This design was run with modified .lib files in place of the original ASAP7 PDK's. Gate delays, capacitances and power were changed (see the excerpt below), so these are not the results of the original ASAP7. The PDK's .lef, .gds and wire RC files are unchanged.

`config.mk`:
```
export PLATFORM = asap7
export DESIGN_NAME = mem_interface
export DESIGN_NICKNAME = d
export VERILOG_FILES = /design/src/rtl/mem_interface.sv
export SDC_FILE = /design/constraint.sdc
export NUM_CORES = 1
export LEC_CHECK = 0
export ABC_AREA = 1
export BUFFER_PORTS_ARGS = -buffer_cell BUFx4_ASAP7_75t_R
export CORE_UTILIZATION = 55
export CORNER = WC
export DETAILED_ROUTE_END_ITERATION = 10
export GPL_ROUTABILITY_DRIVEN = 0
export GPL_TIMING_DRIVEN = 0
export PLACE_DENSITY_LB_ADDON = 0.25
export SYNTH_ARGS = -nofsm -noshare
export SYNTH_HDL_FRONTEND = slang
export SYNTH_SLANG_ARGS = --single-unit
export WC_NLDM_LIB_FILES = /design/modified/asap7sc7p5t_AO_RVT_SS_nldm_211120.lib /design/modified/asap7sc7p5t_INVBUF_RVT_SS_nldm_220122.lib /design/modified/asap7sc7p5t_OA_RVT_SS_nldm_211120.lib /design/modified/asap7sc7p5t_SIMPLE_RVT_SS_nldm_211120.lib /design/modified/asap7sc7p5t_SEQ_RVT_SS_nldm_220123.lib
```
`constraint.sdc`:
```
# times in ps, capacitances in fF
create_clock -name clk -period 670 [get_ports clk]
set_clock_uncertainty 20 [all_clocks]
set_input_delay 134 -clock clk [delete_from_list [all_inputs] [get_ports clk]]
set_output_delay 134 -clock clk [all_outputs]
set_load 1 [all_outputs]
```
`src/rtl/mem_interface.sv`:
```
// Memory interface: MAR/MDR registers plus a request/acknowledge handshake FSM
// with a 15-cycle timeout that flags a sticky error and returns zero read data.
module mem_interface (
    input  logic        clk,
    input  logic        rst,
    input  logic [15:0] Buss,
    input  logic        ldMAR,
    input  logic        ldMDR,
    input  logic        selMDR,
    input  logic        memEN,
    input  logic        memWE,
    input  logic [15:0] memRdata,
    input  logic        memAck,
    output logic [15:0] mdrOut,
    output logic [15:0] memAddr,
    output logic [15:0] memWdata,
    output logic        memReq,
    output logic        memWr,
    output logic        memR,
    output logic        memErr,
    output logic        busy
);

    typedef enum logic [1:0] {
        StIdle = 2'd0,
        StReq  = 2'd1,
        StDone = 2'd2
    } stateT;

    localparam logic [3:0] WaitLimit = 4'd14;

    stateT       state;
    logic [15:0] mar;
    logic [15:0] mdr;
    logic [15:0] rdBuf;
    logic        wrFlag;
    logic [3:0]  waitCnt;

    assign busy     = (state != StIdle);
    assign memReq   = (state == StReq);
    assign memR     = (state == StDone);
    assign memWr    = (state == StReq) && wrFlag;
    assign memAddr  = mar;
    assign memWdata = mdr;
    assign mdrOut   = mdr;

    always_ff @(posedge clk or posedge rst) begin
        if (rst) begin
            state   <= StIdle;
            mar     <= 16'h0000;
            mdr     <= 16'h0000;
            rdBuf   <= 16'h0000;
            wrFlag  <= 1'b0;
            waitCnt <= 4'd0;
            memErr  <= 1'b0;
        end else begin
            // Bus-sourced loads are locked out during an access; the read buffer path is not.
            if (ldMAR && !busy) begin
                mar <= Buss;
            end
            if (ldMDR) begin
                if (selMDR) begin
                    mdr <= rdBuf;
                end else if (!busy) begin
                    mdr <= Buss;
                end
            end

            unique case (state)
                StIdle: begin
                    if (memEN) begin
                        state   <= StReq;
                        wrFlag  <= memWE;
                        waitCnt <= 4'd0;
                        memErr  <= 1'b0;
                    end
                end
                StReq: begin
                    if (memAck) begin
                        state <= StDone;
                        if (!wrFlag) begin
                            rdBuf <= memRdata;
                        end
                    end else begin
                        waitCnt <= waitCnt + 4'd1;
                        if (waitCnt == WaitLimit) begin
                            state  <= StDone;
                            memErr <= 1'b1;
                            rdBuf  <= 16'h0000;
                        end
                    end
                end
                StDone: begin
                    state <= StIdle;
                end
                default: begin
                    state <= StIdle;
                end
            endcase
        end
    end

endmodule

```
`asap7_excerpts/config.mk`:
```
# Excerpt of asap7/config.mk
# The design's config.mk overrides what is set with ?=.
export DONT_USE_CELLS          = *x1p*_ASAP7* *xp*_ASAP7*
export DONT_USE_CELLS          += SDF* ICG*
export IO_PLACER_H             ?= M4
export IO_PLACER_V             ?= M5
export PLACE_DENSITY ?= 0.60
export MIN_ROUTING_LAYER       ?= M2
export MIN_CLK_ROUTING_LAYER   ?= M4
export MAX_ROUTING_LAYER       ?= M7
```
`asap7_excerpts/tech.lef`:
```
# Excerpt of asap7/lef/asap7_tech_1x_201209.lef
LAYER M1
  TYPE ROUTING ;
  DIRECTION VERTICAL ;
  PITCH 0.036 ;
  WIDTH 0.018 ;
END M1
LAYER M2
  TYPE ROUTING ;
  DIRECTION HORIZONTAL ;
  WIDTH 0.018 ;
  PITCH 0.045 0.036 ;
END M2
LAYER M3
  TYPE ROUTING ;
  DIRECTION VERTICAL ;
  PITCH 0.036 ;
  WIDTH 0.018 ;
END M3
LAYER M4
  TYPE ROUTING ;
  DIRECTION HORIZONTAL ;
  PITCH 0.048 ;
  WIDTH 0.024 ;
END M4
LAYER M5
  TYPE ROUTING ;
  DIRECTION VERTICAL ;
  PITCH 0.048 ;
  WIDTH 0.024 ;
END M5
LAYER M6
  TYPE ROUTING ;
  DIRECTION HORIZONTAL ;
  PITCH 0.064 ;
  WIDTH 0.032 ;
END M6
LAYER M7
  TYPE ROUTING ;
  DIRECTION VERTICAL ;
  PITCH 0.064 ;
  WIDTH 0.032 ;
  TYPE ROUTING ;
  DIRECTION VERTICAL ;
END M7
# Excerpt of asap7/lef/asap7sc7p5t_28_R_1x_220121a.lef
SITE asap7sc7p5t
  CLASS CORE ;
  SIZE 0.054 BY 0.270 ;
END asap7sc7p5t
```
`asap7_excerpts/setRC.tcl`:
```
# Excerpt of asap7/setRC.tcl
# Resistance in kohm and capacitance in fF, per um of wire. Final timing uses extracted values instead.
set_layer_rc -layer M2 -resistance 4.62311E-02 -capacitance 1.84542E-01
set_layer_rc -layer M3 -resistance 3.63251E-02 -capacitance 1.53955E-01
set_layer_rc -layer M4 -resistance 2.03083E-02 -capacitance 1.89434E-01
set_layer_rc -layer M5 -resistance 1.93005E-02 -capacitance 1.71593E-01
set_layer_rc -layer M6 -resistance 1.18619E-02 -capacitance 1.76146E-01
set_layer_rc -layer M7 -resistance 1.25311E-02 -capacitance 1.47030E-01
set_wire_rc -signal -resistance 3.23151E-02 -capacitance 1.73323E-01
set_wire_rc -clock -resistance 5.13971E-02 -capacitance 1.44549E-01
```
`asap7_excerpts/modified/cells.lib`:
```
/* Modified .lib (not the original ASAP7 values) */
/* An excerpt, not the whole library; the values are the modified ones that the flow read. It holds,
   for a selection of cell families, the type with the most total area after synthesis. It also
   covers part of the worst setup path after layout. Some of that path's arcs have their delay
   table, with only the index points near the path's slews and loads. Further tables are examples,
   with their first few index points only. Units and nominal conditions, the same in each file, are
   given once. Other cells, attributes and tables are omitted. */
/* /design/modified/asap7sc7p5t_AO_RVT_SS_nldm_211120.lib (modified) */
library (asap7sc7p5t_AO_RVT_SS_nldm_211120) {
  delay_model : table_lookup;
  capacitive_load_unit (1,ff);
  leakage_power_unit : "1pW";
  time_unit : "1ps";
  voltage_unit : "1V";
  input_threshold_pct_fall : 50;
  input_threshold_pct_rise : 50;
  nom_voltage : 0.63;
  output_threshold_pct_fall : 50;
  output_threshold_pct_rise : 50;
  slew_lower_threshold_pct_fall : 10;
  slew_lower_threshold_pct_rise : 10;
  slew_upper_threshold_pct_fall : 90;
  slew_upper_threshold_pct_rise : 90;
  lu_table_template (delay_template_7x7_x1) {
    variable_1 : input_net_transition;
    variable_2 : total_output_net_capacitance;
  }
  cell (AO21x1_ASAP7_75t_R) {
    area : 0.08748;
    leakage_power () {
      value : 2616.73;
    }
    pin (Y) {
      direction : output;
      function : "(A1 * A2) + (B)";
      max_capacitance : 46.08;
      timing () {
        related_pin : "A1";
        timing_sense : positive_unate;
        timing_type : combinational;
        cell_rise (delay_template_7x7_x1) {
          index_1 ("5, 10");
          index_2 ("0.72, 1.44, 2.88");
          values ( \
            "32.6254, 39.5679, 52.3586", \
            "34.295, 41.2416, 54.0305" \
          );
        }
      }
    }
    pin (A1) {
      direction : input;
      capacitance : 0.401315;
    }
    pin (A2) {
      direction : input;
      capacitance : 0.412037;
    }
    pin (B) {
      direction : input;
      capacitance : 0.41273;
    }
  }
}
/* /design/modified/asap7sc7p5t_INVBUF_RVT_SS_nldm_220122.lib (modified) */
library (asap7sc7p5t_INVBUF_RVT_SS_nldm_211120) {
  lu_table_template (delay_template_7x7_x1) {
    variable_1 : input_net_transition;
    variable_2 : total_output_net_capacitance;
  }
  cell (BUFx2_ASAP7_75t_R) {
    area : 0.0729;
    leakage_power () {
      value : 4469.58;
    }
    pin (Y) {
      direction : output;
      function : "A";
      max_capacitance : 92.16;
    }
    pin (A) {
      direction : input;
      capacitance : 0.45585;
    }
  }
  cell (BUFx4_ASAP7_75t_R) {
    area : 0.10206;
    pin (Y) {
      direction : output;
      function : "A";
      max_capacitance : 184.32;
      timing () {
        related_pin : "A";
        timing_sense : positive_unate;
        timing_type : combinational;
        cell_fall (delay_template_7x7_x1) {
          index_1 ("40, 80, 160");
          index_2 ("2.88, 5.76");
          values ( \
            "62.2551, 68.8012", \
            "78.7945, 85.4575", \
            "102.7, 110.118" \
          );
        }
      }
    }
    pin (A) {
      direction : input;
      capacitance : 0.460247;
    }
  }
  cell (INVx1_ASAP7_75t_R) {
    area : 0.04374;
    leakage_power () {
      value : 1824.47;
    }
    pin (Y) {
      direction : output;
      function : "!A";
      max_capacitance : 46.08;
    }
    pin (A) {
      direction : input;
      capacitance : 0.532465;
    }
  }
  cell (INVx2_ASAP7_75t_R) {
    area : 0.05832;
    pin (Y) {
      direction : output;
      function : "!A";
      max_capacitance : 92.16;
      timing () {
        related_pin : "A";
        timing_sense : negative_unate;
        timing_type : combinational;
        cell_fall (delay_template_7x7_x1) {
          index_1 ("20, 40, 80");
          index_2 ("1.44, 2.88, 5.76");
          values ( \
            "21.7907, 28.8889, 40.9553", \
            "29.3902, 39.2721, 54.1974", \
            "39.6746, 53.7171, 74.4872" \
          );
        }
      }
    }
    pin (A) {
      direction : input;
      capacitance : 1.02061;
    }
  }
  cell (INVx4_ASAP7_75t_R) {
    area : 0.08748;
    pin (Y) {
      direction : output;
      function : "!A";
      max_capacitance : 184.32;
      timing () {
        related_pin : "A";
        timing_sense : negative_unate;
        timing_type : combinational;
        cell_fall (delay_template_7x7_x1) {
          index_1 ("80, 160");
          index_2 ("2.88, 5.76, 11.52");
          values ( \
            "39.8507, 53.7531, 74.6772", \
            "53.5947, 72.9082, 102.12" \
          );
        }
      }
    }
    pin (A) {
      direction : input;
      capacitance : 1.99726;
    }
  }
}
/* /design/modified/asap7sc7p5t_OA_RVT_SS_nldm_211120.lib (modified) */
library (asap7sc7p5t_OA_RVT_SS_nldm_211120) {
  lu_table_template (delay_template_7x7_x1) {
    variable_1 : input_net_transition;
    variable_2 : total_output_net_capacitance;
  }
  power_lut_template (power_template_7x7_x1) {
    variable_1 : input_transition_time;
    variable_2 : total_output_net_capacitance;
  }
  cell (OAI21x1_ASAP7_75t_R) {
    area : 0.11664;
    leakage_power () {
      value : 3092.92;
    }
    pin (Y) {
      direction : output;
      function : "(!A1 * !A2) + (!B)";
      max_capacitance : 46.08;
      timing () {
        related_pin : "A1";
        timing_sense : negative_unate;
        timing_type : combinational;
        cell_rise (delay_template_7x7_x1) {
          index_1 ("5, 10, 20");
          index_2 ("0.72, 1.44, 2.88");
          values ( \
            "17.0767, 22.3608, 32.7667", \
            "18.6709, 23.9299, 34.4106", \
            "22.0897, 27.3619, 37.8619" \
          );
        }
      }
      internal_power () {
        related_pin : "B";
        when : "(!A1 * A2)";
        rise_power (power_template_7x7_x1) {
          index_1 ("5, 10");
          index_2 ("0.72, 1.44, 2.88");
          values ( \
            "0.265519, 0.268841, 0.271757", \
            "0.2608, 0.264115, 0.268815" \
          );
        }
      }
    }
    pin (A1) {
      direction : input;
      capacitance : 1.14135;
    }
    pin (A2) {
      direction : input;
      capacitance : 0.970547;
    }
    pin (B) {
      direction : input;
      capacitance : 1.29599;
    }
  }
}
/* /design/modified/asap7sc7p5t_SIMPLE_RVT_SS_nldm_211120.lib (modified) */
library (asap7sc7p5t_SIMPLE_RVT_SS_nldm_211120) {
  lu_table_template (delay_template_7x7_x1) {
    variable_1 : input_net_transition;
    variable_2 : total_output_net_capacitance;
  }
  power_lut_template (power_template_7x7_x1) {
    variable_1 : input_transition_time;
    variable_2 : total_output_net_capacitance;
  }
  cell (AND2x2_ASAP7_75t_R) {
    area : 0.08748;
    leakage_power () {
      value : 4200.74;
    }
    pin (Y) {
      direction : output;
      function : "(A * B)";
      max_capacitance : 92.16;
      timing () {
        related_pin : "A";
        timing_sense : positive_unate;
        timing_type : combinational;
        cell_rise (delay_template_7x7_x1) {
          index_1 ("5, 10, 20");
          index_2 ("1.44, 2.88, 5.76");
          values ( \
            "33.9979, 40.8149, 52.8216", \
            "35.7112, 42.5248, 54.5399", \
            "38.8585, 45.6509, 57.6623" \
          );
        }
      }
    }
    pin (A) {
      direction : input;
      capacitance : 0.335622;
    }
    pin (B) {
      direction : input;
      capacitance : 0.367791;
    }
  }
  cell (NAND2x1_ASAP7_75t_R) {
    area : 0.08748;
    pin (Y) {
      direction : output;
      function : "(!A) + (!B)";
      max_capacitance : 46.08;
      timing () {
        related_pin : "B";
        timing_sense : negative_unate;
        timing_type : combinational;
        cell_rise (delay_template_7x7_x1) {
          index_1 ("40, 80");
          index_2 ("2.88, 5.76, 11.52");
          values ( \
            "39.2225, 57.8283, 94.6082", \
            "52.6255, 72.7843, 109.539" \
          );
        }
      }
    }
    pin (A) {
      direction : input;
      capacitance : 0.712172;
    }
    pin (B) {
      direction : input;
      capacitance : 0.711822;
    }
  }
  cell (NAND2x2_ASAP7_75t_R) {
    area : 0.1458;
    leakage_power () {
      value : 4773.11;
    }
    pin (Y) {
      direction : output;
      function : "(!A) + (!B)";
      max_capacitance : 92.16;
      internal_power () {
        related_pin : "B";
        rise_power (power_template_7x7_x1) {
          index_1 ("5, 10, 20");
          index_2 ("1.44, 2.88");
          values ( \
            "0.527873, 0.54393", \
            "0.511809, 0.531152", \
            "0.489134, 0.500134" \
          );
        }
      }
    }
    pin (A) {
      direction : input;
      capacitance : 1.37924;
    }
    pin (B) {
      direction : input;
      capacitance : 1.47143;
    }
  }
  cell (NOR2x1_ASAP7_75t_R) {
    area : 0.08748;
    leakage_power () {
      value : 2082.9;
    }
    pin (Y) {
      direction : output;
      function : "(!A * !B)";
      max_capacitance : 46.08;
      timing () {
        related_pin : "A";
        timing_sense : negative_unate;
        timing_type : combinational;
        cell_rise (delay_template_7x7_x1) {
          index_1 ("5, 10, 20");
          index_2 ("0.72, 1.44, 2.88");
          values ( \
            "17.0125, 22.6857, 33.9081", \
            "19.0037, 24.7189, 35.9874", \
            "22.4507, 28.2086, 39.5457" \
          );
        }
      }
    }
    pin (A) {
      direction : input;
      capacitance : 1.05303;
    }
    pin (B) {
      direction : input;
      capacitance : 1.07033;
    }
  }
  cell (OR3x1_ASAP7_75t_R) {
    area : 0.08748;
    leakage_power () {
      value : 1490.16;
    }
    pin (Y) {
      direction : output;
      function : "(A) + (B) + (C)";
      max_capacitance : 46.08;
      timing () {
        related_pin : "A";
        timing_sense : positive_unate;
        timing_type : combinational;
        cell_rise (delay_template_7x7_x1) {
          index_1 ("5, 10, 20");
          index_2 ("0.72, 1.44, 2.88");
          values ( \
            "19.6358, 24.6103, 34.1424", \
            "21.4159, 26.4148, 35.9918", \
            "24.9659, 29.9383, 39.4065" \
          );
        }
      }
    }
    pin (A) {
      direction : input;
      capacitance : 0.532704;
    }
    pin (B) {
      direction : input;
      capacitance : 0.495576;
    }
    pin (C) {
      direction : input;
      capacitance : 0.496081;
    }
  }
  cell (TIEHIx1_ASAP7_75t_R) {
    area : 0.04374;
    leakage_power () {
      value : 2.97929;
    }
    pin (H) {
      direction : output;
      function : "1";
    }
  }
}
/* /design/modified/asap7sc7p5t_SEQ_RVT_SS_nldm_220123.lib (modified) */
library (asap7sc7p5t_SEQ_RVT_SS_nldm_220123) {
  lu_table_template (delay_template_7x7) {
    variable_1 : input_net_transition;
    variable_2 : total_output_net_capacitance;
  }
  power_lut_template (passive_power_template_7x1) {
    variable_1 : input_transition_time;
  }
  cell (DFFASRHQNx1_ASAP7_75t_R) {
    area : 0.37908;
    leakage_power () {
      value : 5806.37;
    }
    pin (QN) {
      direction : output;
      function : "IQN";
      max_capacitance : 46.08;
      timing () {
        related_pin : "CLK";
        timing_sense : non_unate;
        timing_type : rising_edge;
        cell_rise (delay_template_7x7) {
          index_1 ("80, 160");
          index_2 ("2.88, 5.76");
          values ( \
            "120.426, 142.748", \
            "135.837, 158.144" \
          );
        }
      }
    }
    pin (CLK) {
      direction : input;
      capacitance : 0.420963;
      internal_power () {
        when : "(!D * !RESETN * !SETN * !QN)";
        rise_power (passive_power_template_7x1) {
          index_1 ("5, 10, 20");
          values ( \
            "0.233495, 0.231766, 0.229027" \
          );
        }
      }
    }
    pin (D) {
      direction : input;
      capacitance : 0.511977;
    }
    pin (RESETN) {
      direction : input;
      capacitance : 0.682904;
    }
    pin (SETN) {
      direction : input;
      capacitance : 0.995618;
    }
    ff (IQN,IQNN) {
      clear : "!SETN";
      clocked_on : "CLK";
      next_state : "!D";
      preset : "!RESETN";
    }
  }
}
```
The following results are with the modified .lib, not the original.
Cells and area after synthesis, for the excerpt's cell types
{ "synth_cell_usage": {"columns": ["cell", "count", "total_area_um2"], "rows": [
  ["DFFASRHQNx1", 56, 21.228],
  ["NAND2x2", 36, 5.249],
  ["OAI21x1", 37, 4.316],
  ["NAND2x1", 45, 3.937],
  ["INVx1", 72, 3.149],
  ["NOR2x1", 20, 1.750],
  ["BUFx2", 23, 1.677],
  ["AO21x1", 17, 1.487],
  ["OR3x1", 17, 1.487],
  ["AND2x2", 2, 0.175],
  ["INVx2", 3, 0.175],
  ["INVx4", 1, 0.087],
  ["TIEHIx1", 1, 0.044],
  ["other types (10)", 21, 3.397],
  ["all cells", 351, 48.158]
]} }

Cell delays on the worst setup path of the routed design
Loads are pin plus wire capacitance. Wire resistance can move a delay away from a plain table lookup.
{ "layout_launch": {"kind": "register -> output", "launch_clk_at_ps": 102.1} }
{ "layout_arcs": {"columns": ["cell", "arc", "edge_in_out", "input_wire_delay_ps", "input_transition_ps", "fanout", "load_fF", "cell_delay_ps", "out_arrival_ps"], "rows": [
  ["DFFASRHQNx1", "CLK to QN", "rise to rise", 0.0, 81.4, 4, 5.17, 138.1, 240.2],
  ["INVx4", "A to Y", "rise to fall", 0.5, 96.1, 4, 5.86, 57.9, 298.6],
  ["NAND2x1", "B to Y", "fall to rise", 0.2, 63.5, 3, 3.38, 50.4, 349.3],
  ["INVx2", "A to Y", "rise to fall", 0.2, 63.9, 3, 2.16, 41.6, 391.1],
  ["BUFx4", "A to Y", "fall to fall", 0.1, 44.8, 1, 1.26, 60.5, 451.8]
]} }
{ "layout_capture": {"arrival_ps": 451.9, "t_required_ps": 516.0, "setup_slack_ps": 64.1} }

The following results are with the modified .lib, not the original.
==> key figures <==
STA
  – Final setup vio count: 0
  – Hold Vio Cnt, Final: 0
  – Fin crit share: 0.904
  – Slew @ Worst Pin: 123 ps
  – Final setup TNS: 0 ps
  – Worst relative slew slack: 0.617
  – Unrepaired setup endpoints after global routing: no
  – Clock period minus worst slack: 606 ps
  – Fmax: 1650 MHz
  – Slew Limit Fails: 0
  – Final Hold Slack: 46.8 ps

Worst setup path
  – Reg2reg path depth: 7
  – Critical path destination: memReq
  – Worst R2R Start: state[0]
  – Crit. End Element: primary output
  – Worst reg2reg endpoint: rdBuf[11]
  – Crit path DAT: 452 ps
  – Critical path required time: 516 ps
  – Worst Path Max Fanout: 4
  – Kind of critical path: reg2out
  – Setup slack, reg-to-reg: 220 ps
  – Crit. Startpoint: state[0]
  – Startpoint Class: register

Yosys
  – Xor/xnor cell area share of the yosys netlist: 0
  – Top post-synthesis cells by area: DFFASRHQNx1 44%, NAND2x2 11%, OAI21x1 9.0%
  – Simple-gate share of the synthesized area: 0.287
  – Adder-cell share of the synthesized area: 0
  – Cell area after synthesis: 48.2 um^2
  – Post-synth cell types: 23
  – Cells after Synth: 351
  – Register area share after synthesis: 0.441
  – Compound-Gate Fraction of Synth Area: 0.130
  – Leading area contributor after synthesis: DFFASRHQNx1
  – Main combinational cell family by area after synthesis: simple AND/OR/NAND/NOR gates
  – YS warnings: 1
  – Yosys top cell area share: 0.441
  – Post-synthesis register bit count: 56
  – Syn_area_per_cell: 0.137 um^2

Drt
  – WL per Instance: 1.53 um
  – # DRC: 0
  – Iter 0 DRT Violations: 40
  – Routed via count: 3,222
  – Via-per-instance ratio: 5.61
  – Pre-Repair DR Iteration Count: 3
  – Final WL: 876 um
  – Number of nets with antenna violations after routing: 0

Power and ir drop
  – Peak VDD IR: 0.00162 V
  – Int Pwr: 0.000242 W
  – Net Sw Frac: 0.338
  – Total power: 0.000367 W
  – Power per cell area: 5820 nW/um^2
  – Flop pwr share: 0.396
  – Comb power frac: 0.520
  – Clk network pwr share: 0.084
  – P_sw: 0.000124 W
  – Leak: 1310 nW

Place
  – DP HPWL: 723 um
  – Placement Cell Area: 62.4 um^2
  – IO buf count: 91

CTS
  – Post_cts resized: 0
  – CTS Buffer Depth: 2
  – CTS tree: built
  – Setup Buffers After CTS: 0
  – Root Buffer: BUFx2
  – CTS Sinks: 56
  – CTS buffer count: 5
  – Post-CTS Hold Buffers: 0
  – # H-tree levels: 2
  – Clock-pin transition on the worst setup and hold timing paths: 83 ps
  – Worst skew pair latency: 102 ps

Finish
  – Final Util: 0.739
  – Nets: 546
  – Share of post-route cells with drive strength above 1: 0.358
  – Area Growth Syn to Fin: 30.8%
  – ANT cells: 0
  – Design area: 63.0 um^2

Floorplanning
  – Die Y: 11.4 um
  – Core footprint: 85.3 um^2
  – Num ports: 93
  – Core Rows: 34
  – Die area: 129 um^2
  – Starting Density: 0.565
  – Die width: 11.4 um

Min path
  – Type of the most critical hold path: in2async

Global routing
  – Largest net degree at the start of global routing: 23
  – GRT Util Overall: 0.0883
  – First-pass GRT wire length: 1440 um
  – Vias in the first global route: 3,179
  – Total congestion overflow: 0

Outcome
  – Outcome: completed

Flow run
  – Max_cap viols: 0
==> routing by layer <==
layer | wire length (um) | GRT usage | part of all wire | vias to the layer above
M7 | 0 | 0 | 0 | -
M5 | 50 | 0.0311 | 0.057 | 0
M3 | 437 | 0.185 | 0.50 | 186
M1 | - | - | - | 1274
M4 | 90 | 0.0332 | 0.10 | 55
M2 | 298 | 0.183 | 0.34 | 1707
M6 | 0 | 0 | 0 | 0
==> state kept, by name, summed over array words and instances (netlist names) <==
register / cells
state: 2
mdrOut: 16
waitCnt: 4
wrFlag: 1
memErr: 1
memAddr: 16
rdBuf: 16
==> how the worst min path moves through the flow <==
stage / from / to / slack (ps) / cells after the start
floorplan: memAddr[12] / memAddr[12] / 62 / 1
finish: rst / rdBuf[13] / 47 / 2
detailed placement: memAddr[14] / memAddr[14] / 66 / 1
global placement: memAddr[14] / memAddr[14] / 65 / 1
global route: memWE / wrFlag / 42 / 2
CTS: rst / rdBuf[11] / 45 / 2
==> synth_stat cells <==
| cell | instances |
|---|---|
| NAND2x2 | 36 |
| INVx4 | 1 |
| AND3x1 | 1 |
| DFFASRHQNx1 | 56 |
| AO21x1 | 17 |
| AND2x2 | 2 |
| OR2x2 | 1 |
| OR3x1 | 17 |
| BUFx4f | 1 |
| NOR2x1 | 20 |
| NAND2x1 | 45 |
| NAND3x1 | 3 |
| INVx1 | 72 |
| BUFx2 | 23 |
| OAI21x1 | 37 |
| TIEHIx1 | 1 |
| BUFx12f | 4 |
| AOI21x1 | 2 |
| BUFx6f | 2 |
| OA21x2 | 2 |
| NAND3x2 | 2 |
| BUFx3 | 3 |
| INVx2 | 3 |
==> cell usage in the layout (no fill, tap or decap), drive strengths merged, types with 2 or more instances in the layout <==
master       n
INV         76
AO21        17
TIEHI       56
OAI21       37
NAND3        5
OA21         2
BUF        133
AND2         2
DFFASRHQN   56
NAND2       81
OR3         17
NOR2        20
AOI21        2
==> final cells by class <==
cell class	count	area [um^2]
Sequential cell	56	21.2
Inverter	76	3.46
Clock buffer	7	0.598
Tap cell	68	1.98
Timing Repair Buffer	93	9.78
Tie cell	56	2.45
Buffer	33	3.40
Multi-Input combinational cell	185	20.1
Fill cell	484	22.3
==> cells by family (layout without fill, tap and decap cells) <==
kind of cell | Yosys count | in the layout
simple gates | 127 | 127
buf+inv | 109 | 209
compound gates | 58 | 58
flops | 56 | 56
other cells | 1 | 56
==> per-stage QoR <==
step | instances | worst slack [ps]
global placement | 565 | -101
detailed placement | 567 | 182
CTS | 574 | 58.1
floorplan | 406 | 77.0
global route | 574 | 37.6
finish | 574 | 64.1
==> power by group through the flow <==
stage                     sequential [W]  clock (W)  combinational (W)
final                           0.000145  0.0000308           0.000191
after global routing            0.000147  0.0000331           0.000201
after CTS                       0.000145  0.0000317           0.000193
after detailed placement        0.000148          0           0.000192
after global placement          0.000147          0           0.000188
after floorplan                 0.000145          0           0.000135
==> critical path: stages (launching register included) <==
cell and delay [ps]:
DFFASRHQNx1 138, INVx4 58, NAND2x1 50, INVx2 42, BUFx4 61
(Power assumes the default switching activity.)
